==> src/rtl/script_loader_pkg.sv <==
// Shared definitions for the script loader and the automatic executor:
// FSM encoding, read-path selection and the executor opcode set.
package script_loader_pkg;

  typedef enum logic [2:0] {
    IDLE,
    LOAD_LO,
    LOAD_HI,
    DONE,
    ERR
  } state_t;

  typedef enum logic [1:0] {
    SEL_NOP,
    SEL_END,
    SEL_DATA
  } read_sel_t;

  // Executor opcodes; none of them is zero, so an all-zero word stalls the executor
  localparam logic [4:0] OP_UP    = 5'b00001;
  localparam logic [4:0] OP_DOWN  = 5'b00010;
  localparam logic [4:0] OP_LEFT  = 5'b00011;
  localparam logic [4:0] OP_RIGHT = 5'b00100;
  localparam logic [4:0] OP_WAIT  = 5'b00101;
  localparam logic [4:0] OP_END   = 5'b10100;

  localparam logic [15:0] NOP_WORD = 16'h0000;
  localparam logic [15:0] END_WORD = {8'h00, 3'b000, OP_END};

  function automatic logic [15:0] end_word(input logic [4:0] op);
    return {8'h00, 3'b000, op};
  endfunction

endpackage

==> src/rtl/script_loader_if.sv <==
// Host/executor-facing bus of the script loader: UART byte stream in,
// instruction fetch by byte pc, and load status out.
interface script_loader_if #(
  parameter int ADDR_W = 8
);
  logic              load_start;
  logic              rx_valid;
  logic [7:0]        rx_byte;
  logic [ADDR_W-1:0] pc;
  logic [15:0]       script;
  logic              ready;
  logic [ADDR_W-1:0] len;
  logic              error;

  modport master (
    output load_start, rx_valid, rx_byte, pc,
    input  script, ready, len, error
  );

  modport slave (
    input  load_start, rx_valid, rx_byte, pc,
    output script, ready, len, error
  );
endinterface

==> src/rtl/script_loader_ram.sv <==
// Byte-wide script store: one byte write port and a registered read port
// returning the 16-bit word {odd byte, even byte}. The array has no reset.
module script_ram #(
  parameter int ADDR_W = 8
) (
  input  logic              clk,
  input  logic              we,
  input  logic [ADDR_W-1:0] waddr,
  input  logic [7:0]        wdata,
  input  logic [ADDR_W-2:0] raddr,
  output logic [15:0]       rdata
);
  localparam int DEPTH = 2 ** ADDR_W;

  logic [7:0] mem [DEPTH];

  always_ff @(posedge clk) begin
    if (we) begin
      mem[waddr] <= wdata;
    end
    rdata <= {mem[{raddr, 1'b1}], mem[{raddr, 1'b0}]};
  end
endmodule

==> src/rtl/script_loader.sv <==
// Script store for the automatic executor: packs UART bytes into 16-bit
// instructions, detects END / overflow / timeout, and serves words by pc.
module script_loader
  import script_loader_pkg::*;
#(
  parameter int          ADDR_W      = 8,
  parameter logic [4:0]  END_OP      = OP_END,
  parameter logic [23:0] TIMEOUT_CYC = 24'd10_000_000
) (
  input logic            clk,
  input logic            rst,
  script_loader_if.slave bus
);
  localparam logic [ADDR_W-1:0] PTR_ONE    = 1;
  localparam logic [ADDR_W:0]   LEN_ONE    = 1;
  localparam logic [23:0]       TIMER_LAST = TIMEOUT_CYC - 24'd1;

  state_t            state, state_nxt;
  logic [ADDR_W-1:0] wptr, wptr_nxt;
  logic [ADDR_W:0]   len_q, len_nxt;
  logic [23:0]       timer, timer_nxt;
  logic [4:0]        lo_op, lo_op_nxt;
  read_sel_t         sel_q, sel_nxt;
  logic              we;
  logic [15:0]       rd_word;
  logic [ADDR_W:0]   word_base;
  logic              unused_pc_lsb;

  always_ff @(posedge clk) begin
    if (rst) begin
      state <= IDLE;
      wptr  <= '0;
      len_q <= '0;
      timer <= '0;
      lo_op <= '0;
      sel_q <= SEL_NOP;
    end else begin
      state <= state_nxt;
      wptr  <= wptr_nxt;
      len_q <= len_nxt;
      timer <= timer_nxt;
      lo_op <= lo_op_nxt;
      sel_q <= sel_nxt;
    end
  end

  always_comb begin
    state_nxt = state;
    wptr_nxt  = wptr;
    len_nxt   = len_q;
    timer_nxt = timer;
    lo_op_nxt = lo_op;
    we        = 1'b0;
    if (bus.load_start) begin
      state_nxt = LOAD_LO;
      wptr_nxt  = '0;
      len_nxt   = '0;
      timer_nxt = '0;
    end else begin
      case (state)
        LOAD_LO: begin
          if (bus.rx_valid) begin
            we        = 1'b1;
            lo_op_nxt = bus.rx_byte[4:0];
            wptr_nxt  = wptr + PTR_ONE;
            timer_nxt = '0;
            state_nxt = LOAD_HI;
          end
        end
        LOAD_HI: begin
          if (bus.rx_valid) begin
            we       = 1'b1;
            wptr_nxt = wptr + PTR_ONE;
            len_nxt  = {1'b0, wptr} + LEN_ONE;
            // The carry bit of the widened count flags a completely filled store
            if (lo_op == END_OP) begin
              state_nxt = DONE;
            end else if (len_nxt[ADDR_W]) begin
              state_nxt = ERR;
            end else begin
              state_nxt = LOAD_LO;
            end
          end else if (timer == TIMER_LAST) begin
            state_nxt = ERR;
          end else begin
            timer_nxt = timer + 24'd1;
          end
        end
        default: begin
        end
      endcase
    end
  end

  // len_q carries one extra bit so a script that exactly fills the store still
  // resolves reads correctly; the port shows only the low ADDR_W bits.
  assign word_base = {1'b0, bus.pc[ADDR_W-1:1], 1'b0};

  always_comb begin
    sel_nxt = SEL_NOP;
    if (state == DONE) begin
      sel_nxt = (word_base >= len_q) ? SEL_END : SEL_DATA;
    end
  end

  script_ram #(
    .ADDR_W(ADDR_W)
  ) u_ram (
    .clk   (clk),
    .we    (we),
    .waddr (wptr),
    .wdata (bus.rx_byte),
    .raddr (bus.pc[ADDR_W-1:1]),
    .rdata (rd_word)
  );

  always_comb begin
    case (sel_q)
      SEL_DATA: bus.script = rd_word;
      SEL_END:  bus.script = end_word(END_OP);
      default:  bus.script = NOP_WORD;
    endcase
  end

  assign bus.ready     = (state == DONE);
  assign bus.error     = (state == ERR);
  assign bus.len       = len_q[ADDR_W-1:0];
  assign unused_pc_lsb = bus.pc[0];
endmodule

==> src/flat_wrapper.sv <==
// flat-port wrapper written by rule: the top's interface ports become plain ports
module script_loader_flat import script_loader_pkg::*;
#(
  parameter int          ADDR_W      = 8,
  parameter logic [4:0]  END_OP      = OP_END,
  parameter logic [23:0] TIMEOUT_CYC = 24'd10_000_000
)
  (clk, rst, bus_load_start, bus_rx_valid, bus_rx_byte, bus_pc, bus_script, bus_ready, bus_len, bus_error);
  script_loader_if #(.ADDR_W(ADDR_W)) bus_i ();
  input logic clk;
  input logic rst;
  input wire logic [$bits(bus_i.load_start)-1:0] bus_load_start;
  input wire logic [$bits(bus_i.rx_valid)-1:0] bus_rx_valid;
  input wire logic [$bits(bus_i.rx_byte)-1:0] bus_rx_byte;
  input wire logic [$bits(bus_i.pc)-1:0] bus_pc;
  output wire logic [$bits(bus_i.script)-1:0] bus_script;
  output wire logic [$bits(bus_i.ready)-1:0] bus_ready;
  output wire logic [$bits(bus_i.len)-1:0] bus_len;
  output wire logic [$bits(bus_i.error)-1:0] bus_error;
  assign bus_i.load_start = bus_load_start;
  assign bus_i.rx_valid = bus_rx_valid;
  assign bus_i.rx_byte = bus_rx_byte;
  assign bus_i.pc = bus_pc;
  assign bus_script = bus_i.script;
  assign bus_ready = bus_i.ready;
  assign bus_len = bus_i.len;
  assign bus_error = bus_i.error;
  script_loader #(.ADDR_W(ADDR_W), .END_OP(END_OP), .TIMEOUT_CYC(TIMEOUT_CYC)) u_core (.clk(clk), .rst(rst), .bus(bus_i));
endmodule
==> config.mk <==
export PLATFORM = asap7
export DESIGN_NAME = script_loader_flat
export DESIGN_NICKNAME = d
export VERILOG_FILES = /design/src/rtl/script_loader_pkg.sv /design/src/rtl/script_loader_if.sv /design/src/rtl/script_loader_ram.sv /design/src/rtl/script_loader.sv /design/src/flat_wrapper.sv
export SDC_FILE = /design/constraint.sdc
export NUM_CORES = 2
export LEC_CHECK = 0
export ABC_CLOCK_PERIOD_IN_PS = 980
export BUFFER_PORTS_ARGS = -buffer_cell BUFx2_ASAP7_75t_R
export CORE_MARGIN = 2.5
export CORE_UTILIZATION = 40
export CORNER = WC
export DETAILED_ROUTE_END_ITERATION = 10
export GPL_TIMING_DRIVEN = 0
export SLEW_MARGIN = 5
export SYNTH_ARGS = -nofsm -noshare
export SYNTH_HDL_FRONTEND = slang
export SYNTH_HIERARCHICAL = 1
export SYNTH_MINIMUM_KEEP_SIZE = 0
export SYNTH_SLANG_ARGS = --single-unit
export TNS_END_PERCENT = 20
==> constraint.sdc <==
# times in ps, capacitances in fF
create_clock -name clk -period 980 [get_ports clk]
set_clock_uncertainty 5 [all_clocks]
set_input_delay 49 -clock clk [delete_from_list [all_inputs] [get_ports clk]]
set_output_delay 49 -clock clk [all_outputs]
set_load 5 [all_outputs]
==> asap7_excerpts/config.mk <==
# Some lines of asap7/config.mk
# The design's config.mk overrides what is set with ?=.
export DONT_USE_CELLS          = *x1p*_ASAP7* *xp*_ASAP7*
export DONT_USE_CELLS          += SDF* ICG*
export PLACE_DENSITY ?= 0.60
export MIN_ROUTING_LAYER       ?= M2
export MIN_CLK_ROUTING_LAYER   ?= M4
export MAX_ROUTING_LAYER       ?= M7
==> asap7_excerpts/tech.lef <==
# Some lines of asap7/lef/asap7_tech_1x_201209.lef
LAYER M1
  TYPE ROUTING ;
  DIRECTION VERTICAL ;
  PITCH 0.036 ;
  WIDTH 0.018 ;
END M1
LAYER M2
  TYPE ROUTING ;
  DIRECTION HORIZONTAL ;
  WIDTH 0.018 ;
  PITCH 0.045 0.036 ;
END M2
LAYER M3
  TYPE ROUTING ;
  DIRECTION VERTICAL ;
  PITCH 0.036 ;
  WIDTH 0.018 ;
END M3
LAYER M4
  TYPE ROUTING ;
  DIRECTION HORIZONTAL ;
  PITCH 0.048 ;
  WIDTH 0.024 ;
END M4
LAYER M5
  TYPE ROUTING ;
  DIRECTION VERTICAL ;
  PITCH 0.048 ;
  WIDTH 0.024 ;
END M5
LAYER M6
  TYPE ROUTING ;
  DIRECTION HORIZONTAL ;
  PITCH 0.064 ;
  WIDTH 0.032 ;
END M6
LAYER M7
  TYPE ROUTING ;
  DIRECTION VERTICAL ;
  PITCH 0.064 ;
  WIDTH 0.032 ;
  TYPE ROUTING ;
  DIRECTION VERTICAL ;
END M7
# Some lines of asap7/lef/asap7sc7p5t_28_R_1x_220121a.lef
SITE asap7sc7p5t
  CLASS CORE ;
  SIZE 0.054 BY 0.270 ;
END asap7sc7p5t
==> asap7_excerpts/setRC.tcl <==
# Some lines of asap7/setRC.tcl
# kohm/um and fF/um, for estimates until the routed wires are extracted.
set_layer_rc -layer M2 -resistance 4.62311E-02 -capacitance 1.84542E-01
set_layer_rc -layer M3 -resistance 3.63251E-02 -capacitance 1.53955E-01
set_layer_rc -layer M4 -resistance 2.03083E-02 -capacitance 1.89434E-01
set_layer_rc -layer M5 -resistance 1.93005E-02 -capacitance 1.71593E-01
set_layer_rc -layer M6 -resistance 1.18619E-02 -capacitance 1.76146E-01
set_layer_rc -layer M7 -resistance 1.25311E-02 -capacitance 1.47030E-01
set_wire_rc -signal -resistance 3.23151E-02 -capacitance 1.73323E-01
set_wire_rc -clock -resistance 5.13971E-02 -capacitance 1.44549E-01
==> asap7_excerpts/cells.lib <==
/* Excerpt of the cell library that the flow read, with its values unchanged. It holds, for a
   selection of cell families, the type with the most total area after synthesis. It also covers
   part of the worst setup path after layout. Delay tables are given for some arcs of that path, cut
   to the rows and columns near its slews and loads. Units and nominal conditions, the same in each
   file, are given once. Everything else is left out. */
/* asap7/lib/NLDM/asap7sc7p5t_AO_RVT_SS_nldm_211120.lib.gz */
library (asap7sc7p5t_AO_RVT_SS_nldm_211120) {
  delay_model : table_lookup;
  capacitive_load_unit (1,ff);
  leakage_power_unit : "1pW";
  time_unit : "1ps";
  voltage_unit : "1V";
  nom_temperature : 100;
  nom_voltage : 0.63;
  operating_conditions (PVT_0P63V_100C) {
    process : 1;
    temperature : 100;
    voltage : 0.63;
  }
  cell (AO21x1_ASAP7_75t_R) {
    area : 0.08748;
    leakage_power () {
      value : 1595.57;
    }
    pin (Y) {
      direction : output;
      function : "(A1 * A2) + (B)";
    }
    pin (A1) {
      direction : input;
      capacitance : 0.514506;
    }
    pin (A2) {
      direction : input;
      capacitance : 0.528252;
    }
    pin (B) {
      direction : input;
      capacitance : 0.529141;
    }
  }
}
/* asap7/lib/NLDM/asap7sc7p5t_INVBUF_RVT_SS_nldm_220122.lib.gz */
library (asap7sc7p5t_INVBUF_RVT_SS_nldm_211120) {
  lu_table_template (delay_template_7x7_x1) {
    variable_1 : input_net_transition;
    variable_2 : total_output_net_capacitance;
  }
  cell (BUFx2_ASAP7_75t_R) {
    area : 0.0729;
    pin (Y) {
      direction : output;
      function : "A";
      timing () {
        related_pin : "A";
        timing_sense : positive_unate;
        timing_type : combinational;
        cell_fall (delay_template_7x7_x1) {
          index_1 ("20, 40");
          index_2 ("5.76, 11.52, 23.04");
          values ( \
            "45.5072, 60.0092, 88.1342", \
            "52.5143, 66.8659, 94.9252" \
          );
        }
      }
    }
    pin (A) {
      direction : input;
      capacitance : 0.5065;
    }
  }
}
/* asap7/lib/NLDM/asap7sc7p5t_SEQ_RVT_SS_nldm_220123.lib */
library (asap7sc7p5t_SEQ_RVT_SS_nldm_220123) {
  lu_table_template (delay_template_7x7) {
    variable_1 : input_net_transition;
    variable_2 : total_output_net_capacitance;
  }
  cell (DFFHQNx1_ASAP7_75t_R) {
    area : 0.2916;
    leakage_power () {
      value : 3148.24;
    }
    pin (QN) {
      direction : output;
      function : "IQN";
      timing () {
        related_pin : "CLK";
        timing_sense : non_unate;
        timing_type : rising_edge;
        cell_rise (delay_template_7x7) {
          index_1 ("20, 40");
          index_2 ("2.88, 5.76");
          values ( \
            "94.5251, 115.641", \
            "101.323, 122.435" \
          );
        }
      }
    }
    pin (CLK) {
      direction : input;
      capacitance : 0.446638;
    }
    pin (D) {
      direction : input;
      capacitance : 0.524726;
    }
    ff (IQN,IQNN) {
      clocked_on : "CLK";
      next_state : "!D";
    }
  }
}
/* asap7/lib/NLDM/asap7sc7p5t_SIMPLE_RVT_SS_nldm_211120.lib.gz */
library (asap7sc7p5t_SIMPLE_RVT_SS_nldm_211120) {
  lu_table_template (delay_template_7x7_x1) {
    variable_1 : input_net_transition;
    variable_2 : total_output_net_capacitance;
  }
  cell (AND3x1_ASAP7_75t_R) {
    area : 0.08748;
    pin (Y) {
      direction : output;
      function : "(A * B * C)";
      timing () {
        related_pin : "A";
        timing_sense : positive_unate;
        timing_type : combinational;
        cell_rise (delay_template_7x7_x1) {
          index_1 ("160, 320");
          index_2 ("0.72, 1.44");
          values ( \
            "64.2065, 70.3738", \
            "83.2078, 89.9313" \
          );
        }
      }
    }
    pin (A) {
      direction : input;
      capacitance : 0.548668;
    }
    pin (B) {
      direction : input;
      capacitance : 0.511133;
    }
    pin (C) {
      direction : input;
      capacitance : 0.510343;
    }
  }
  cell (NOR2x1_ASAP7_75t_R) {
    area : 0.08748;
    leakage_power () {
      value : 1352.53;
    }
    pin (Y) {
      direction : output;
      function : "(!A * !B)";
    }
    pin (A) {
      direction : input;
      capacitance : 0.940205;
    }
    pin (B) {
      direction : input;
      capacitance : 0.955654;
    }
  }
  cell (OR4x1_ASAP7_75t_R) {
    area : 0.10206;
    pin (Y) {
      direction : output;
      function : "(A) + (B) + (C) + (D)";
      timing () {
        related_pin : "B";
        timing_sense : positive_unate;
        timing_type : combinational;
        cell_fall (delay_template_7x7_x1) {
          index_1 ("20, 40, 80");
          index_2 ("1.44, 2.88");
          values ( \
            "62.5703, 72.6589", \
            "66.5584, 76.6712", \
            "74.5163, 84.7357" \
          );
        }
      }
    }
    pin (A) {
      direction : input;
      capacitance : 0.553988;
    }
    pin (B) {
      direction : input;
      capacitance : 0.50988;
    }
    pin (C) {
      direction : input;
      capacitance : 0.505853;
    }
    pin (D) {
      direction : input;
      capacitance : 0.524946;
    }
  }
}
-- Cells and area after synthesis, for the excerpt's cell types
- instances and area (library cell ; number ; area of all instances (µm²)):
    DFFHQNx1 ; 2115 ; 616.734
    AO21x1 ; 2179 ; 190.619
    NOR2x1 ; 1975 ; 172.773
    BUFx2 ; 934 ; 68.089
    OR4x1 ; 166 ; 16.942
    AND3x1 ; 175 ; 15.309
    other types (35) ; 3823 ; 356.350
    total ; 11367 ; 1436.815

-- Worst setup path after layout, arc by arc
Extracted parasitics: loads include the wires, and delays are computed at the effective capacitance, not at the whole load.
- path type: register -> register
- launch clock arrival: 179.1 ps
- arc by arc (library cell ; arc ; edges ; input wire delay (ps) ; slew at the input (ps) ; output load (fF) ; cell delay (ps) ; output arrival (ps)):
    DFFHQNx1 ; CLK -> QN ; rise -> rise ; 0.0 ; 21.9 ; 3.63 ; 100.6 ; 279.7
    INVx1 ; A -> Y ; rise -> fall ; 0.2 ; 70.2 ; 3.70 ; 45.6 ; 325.5
    OR4x1 ; B -> Y ; fall -> fall ; 0.4 ; 53.5 ; 1.92 ; 72.6 ; 398.5
    BUFx2 ; A -> Y ; fall -> fall ; 0.1 ; 36.2 ; 7.66 ; 55.4 ; 454.0
    AND2x2 ; B -> Y ; fall -> fall ; 0.7 ; 47.4 ; 5.45 ; 54.6 ; 509.4
    NOR2x1 ; B -> Y ; fall -> rise ; 0.2 ; 36.9 ; 5.67 ; 52.8 ; 562.4
    AND5x1 ; E -> Y ; rise -> rise ; 1.6 ; 91.1 ; 15.96 ; 167.7 ; 731.7
    BUFx2 ; A -> Y ; rise -> rise ; 7.3 ; 251.0 ; 30.06 ; 161.0 ; 899.9
    AND3x1 ; A -> Y ; rise -> rise ; 13.0 ; 238.8 ; 0.64 ; 72.9 ; 985.7
    BUFx2 ; A -> Y ; rise -> rise ; 0.0 ; 24.8 ; 7.86 ; 52.6 ; 1038.4
    BUFx2 ; A -> Y ; rise -> rise ; 0.9 ; 63.7 ; 8.59 ; 66.6 ; 1106.0
    NOR2x1 ; B -> Y ; rise -> fall ; 0.9 ; 69.8 ; 0.64 ; 25.3 ; 1132.1
    AO21x1 ; B -> Y ; fall -> fall ; 0.0 ; 23.7 ; 0.65 ; 35.3 ; 1167.5
- arrival: 1167.5 ps
- data required time: 1143.9 ps
- setup slack: -23.7 ps

==> impl_metrics.csv <==
group,metric,value,unit
yosys,netlist_instances,11367,
yosys,yosysMostFrequentCell,"AO21x1",
layout,diodes,0,
die,core,3570,um2
die,die_h,64.9,um
detailed_routing,dr_total_vias,130309,
layout,area_growth,6.65,%
pwr,powerDensity,2930,nW/um2
clock_network,cts_sinks,2115,
pwr,seq_power_share,45.3,%
sta,worstMarginPinSlew,296,ps
global_routing,grt_pass1_vias,96894,
place,dpl_worst_slack,-88.4,ps
sta,slew_violations,0,
sta,finalCritPeriodShare,102,%
yosys,async_reset_ff_share,0,%
yosys,synth_common_cells,"AO21x1 (2,179), DFFHQNx1 (2,115), NOR2x1 (1,975), BUFx2 (934), NAND2x1 (911)",
detailed_routing,drt_iter0_drc,3723,
die,initial_core_util,40.2,%
layout,drive_gt1_share,25.9,%
die,die_w,64.9,um
critical_path,regToRegStartpoint,"u_core/state[0]",
pwr,max-vdd-ir-drop,1.81,mV
global_routing,grt-ovfl-total,0,
sta,finalSetupViolCount,57,
clock_network,cts_buffers,124,
die,dieArea,4220,um2
yosys,netlist.area_leader.share,42.9,%
clock_network,ctsLongestPathBuffers,4,
place,hpwl,54000,um
flow_run,maxCapViolCount,0,
yosys,synth_comb_area_leader,"compound AO/OA/AOI/OAI gates",
yosys,synthesis.nets,11387,
layout,post-route-util,42.9,%
clock_network,cts_tree,"built",
detailed_routing,m2_length,20400,um
pwr,switching_share,24.9,%
yosys,synth_fa_ha_area_share,0.00913,%
yosys,synth_xor_area_share,0.0446,%
layout,design_area,1530,um2
detailed_routing,wl_m4,18300,um
detailed_routing,postRouteAntennaNets,0,
global_routing,grt_usage,21.3,%
yosys,avgSynthCellArea,0.126,um2
place,placed_cells,12073,
place,placed_area,1460,um2
detailed_routing,firstDrtPassIters,6,
detailed_routing,routed_wl,78900,um
sta,period_minus_slack,1004,ps
yosys,synthFlopType,"DFFHQNx1",
critical_path,rr_endpoint,"u_core/u_ram/mem[255][6]",
worst_hold_path,min_path_cells,5,
sta,hold_viol_final,0,
pwr,totalPowerFinal,0.00449,W
sta,worst_slack,-23.7,ps
place,port_buffers,41,
clock_network,path_clk_slew,22,ps
place,place_congestion,0.790,
critical_path,cp_max_fo,10,
layout,regArea,617,um2
pwr,power.internal,0.00335,W
detailed_routing,detail_route.vias_per_cell,10.6,
yosys,ys_ff_latch,2115,
sta,rsz0062_at_grt,"false",
die,rows,221,
critical_path,critical_path_class,"reg -> reg",
worst_hold_path,min_path_type,"in -> reg",
status,outcome,"complete, but fails checks",
yosys,synth_cell_types,41,
yosys,yosys.area_share.simple,23.9,%
critical_path,cp-start-kind,"flop",
layout,instances_no_fill,12340,
critical_path,worst-r2r-cell-count,12,
sta,fmax,996,MHz
yosys,synth_area_leaders,"DFFHQNx1 (43%), AO21x1 (13%), NOR2x1 (12%)",
critical_path,cp-end-kind,"flop",
critical_path,cp_data_required_time,1144,ps
critical_path,arrival,1168,ps
layout,num-nets-final,11594,
global_routing,grt_pass1_wl,95800,um
yosys,yosysSeqAreaShare,42.9,%
critical_path,r2r_setup_slack,-24,ps
pwr,p_comb_share,10.7,%
yosys,yosysWarnings,34,
status,violations,"negative setup slack",
pwr,pwr-share-clk,44.0,%
detailed_routing,wl_m3,31400,um
clock_network,worstSkewPairLatency,188,ps
critical_path,cp-startpoint,"u_core/state[0]",
yosys,synth_area,1440,um2
critical_path,endpoint,"u_core/u_ram/mem[255][6]",
global_routing,grt_max_degree,25,
pwr,p_leak,19500,nW
detailed_routing,drc_errors,0,
clock_network,cts_root_buf,"BUFx16f",
yosys,synth_top_area_cell,"DFFHQNx1",
yosys,synth_compound_area_share,25.1,%
die,io_pins,46,
pwr,power_switching,0.00112,W
sta,slew_headroom,7.53,%
clock_network,htree_levels,3,
layout,multi_input_area,705,um2
layout,nFillCells,17405,
detailed_routing,wl_per_cell,6.40,um
## how the worst min path moves through the flow
stage	from	to	slack, ps
finish	bus_rx_byte[5]	u_core/u_ram/mem[91][5]	20
global route	bus_rx_byte[6]	u_core/u_ram/mem[96][6]	11
CTS	bus_rx_byte[2]	u_core/lo_op[2]	0.5
detailed placement	u_core/u_ram/mem[11][1]	u_core/u_ram/mem[11][1]	72
global placement	u_core/u_ram/mem[3][2]	u_core/u_ram/mem[3][2]	71
floorplan	rst	u_core/state[0]	35
## layout by cell type (no fill, tap or decap), types with 45 or more instances in the layout
cell      netlist  routed
BUFx24          0     127
OR3x1          90      90
NAND2x1       911     911
AOI211x1       96      96
OA211x2       819     819
OR4x1         166     166
AND3x1        175     175
OA21x2        193     193
INVx1         744     741
BUFx3          83      85
AO21x1       2179    2179
NOR2x1       1975    1975
BUFx2         934    1029
AND2x2        368     368
DFFHQNx1     2115    2115
OAI21x1        45      45
AOI21x1        59      59
OR2x2         154     154
## cell families after synthesis
logic type	after synthesis
adder cells (fa/ha/maj)	1
buffers and inverters	1807
XOR/XNOR	4
AO/OA/AOI/OAI	3554
flip-flops	2115
AND/OR/NAND/NOR	3886
## registers in the layout, indices dropped and copies added (netlist names)
signal / count
u_core/wptr: 8
u_core/state: 3
u_core/lo_op: 5
u_core/sel_q: 2
u_core/timer: 24
u_core/u_ram/rdata: 16
u_core/len_q: 9
u_core/u_ram/mem: 2048
## layer usage
metal / global-route usage [%] / vias up / share of wire (%)
M1: - / 38315 / -
M2: 38.5 / 70065 / 26
M3: 36.6 / 17506 / 40
M4: 18.5 / 3871 / 23
M5: 12.7 / 532 / 10
M6: 0.344 / 20 / 0.86
M7: 0 / - / 0.014
## layout make-up
class | count | area share (%)
inverter | 747 | 2.14
clock buffer | 195 | 4.33
tap | 665 | 1.27
buffer | 1060 | 5.37
sequential | 2115 | 40.2
multi-input combinational | 7445 | 46.0
clock inverter | 32 | 0.226
timing repair buffer | 81 | 0.385
## per-stage QoR
stage	hold WS [ps]	setup TNS [ps]
after CTS	0.475	-4.09
final	19.7	-492
after detailed placement	72.4	-15526
after floorplan	35.3	0
after global routing	11.3	0
after global placement	71.3	-13595
## critical path, stage by stage (launching register included)
cell	delay [ps]
DFFHQNx1	101
INVx1	46
OR4x1	73
BUFx2	55
AND2x2	55
NOR2x1	53
AND5x1	168
BUFx2	161
AND3x1	73
BUFx2	53
BUFx2	67
NOR2x1	25
AO21x1	35
## power groups by stage
stage                     combinational (W)  sequential [W]  clock (W)
after global routing               0.000451         0.00204    0.00201
after detailed placement           0.000436         0.00210          0
after global placement             0.000436         0.00210          0
final                              0.000480         0.00204    0.00197
after floorplan                    0.000235         0.00210          0
after CTS                          0.000439         0.00204    0.00194
## timing repair
action / CTS / global route
hold buffers: 40 / 0
gates resized for setup: 13 / 12
setup buffers: 0 / 0
endpoints found under the hold margin: 134 / 0
endpoints found under the setup margin: 380 / 291
(Power assumes the default switching activity.)
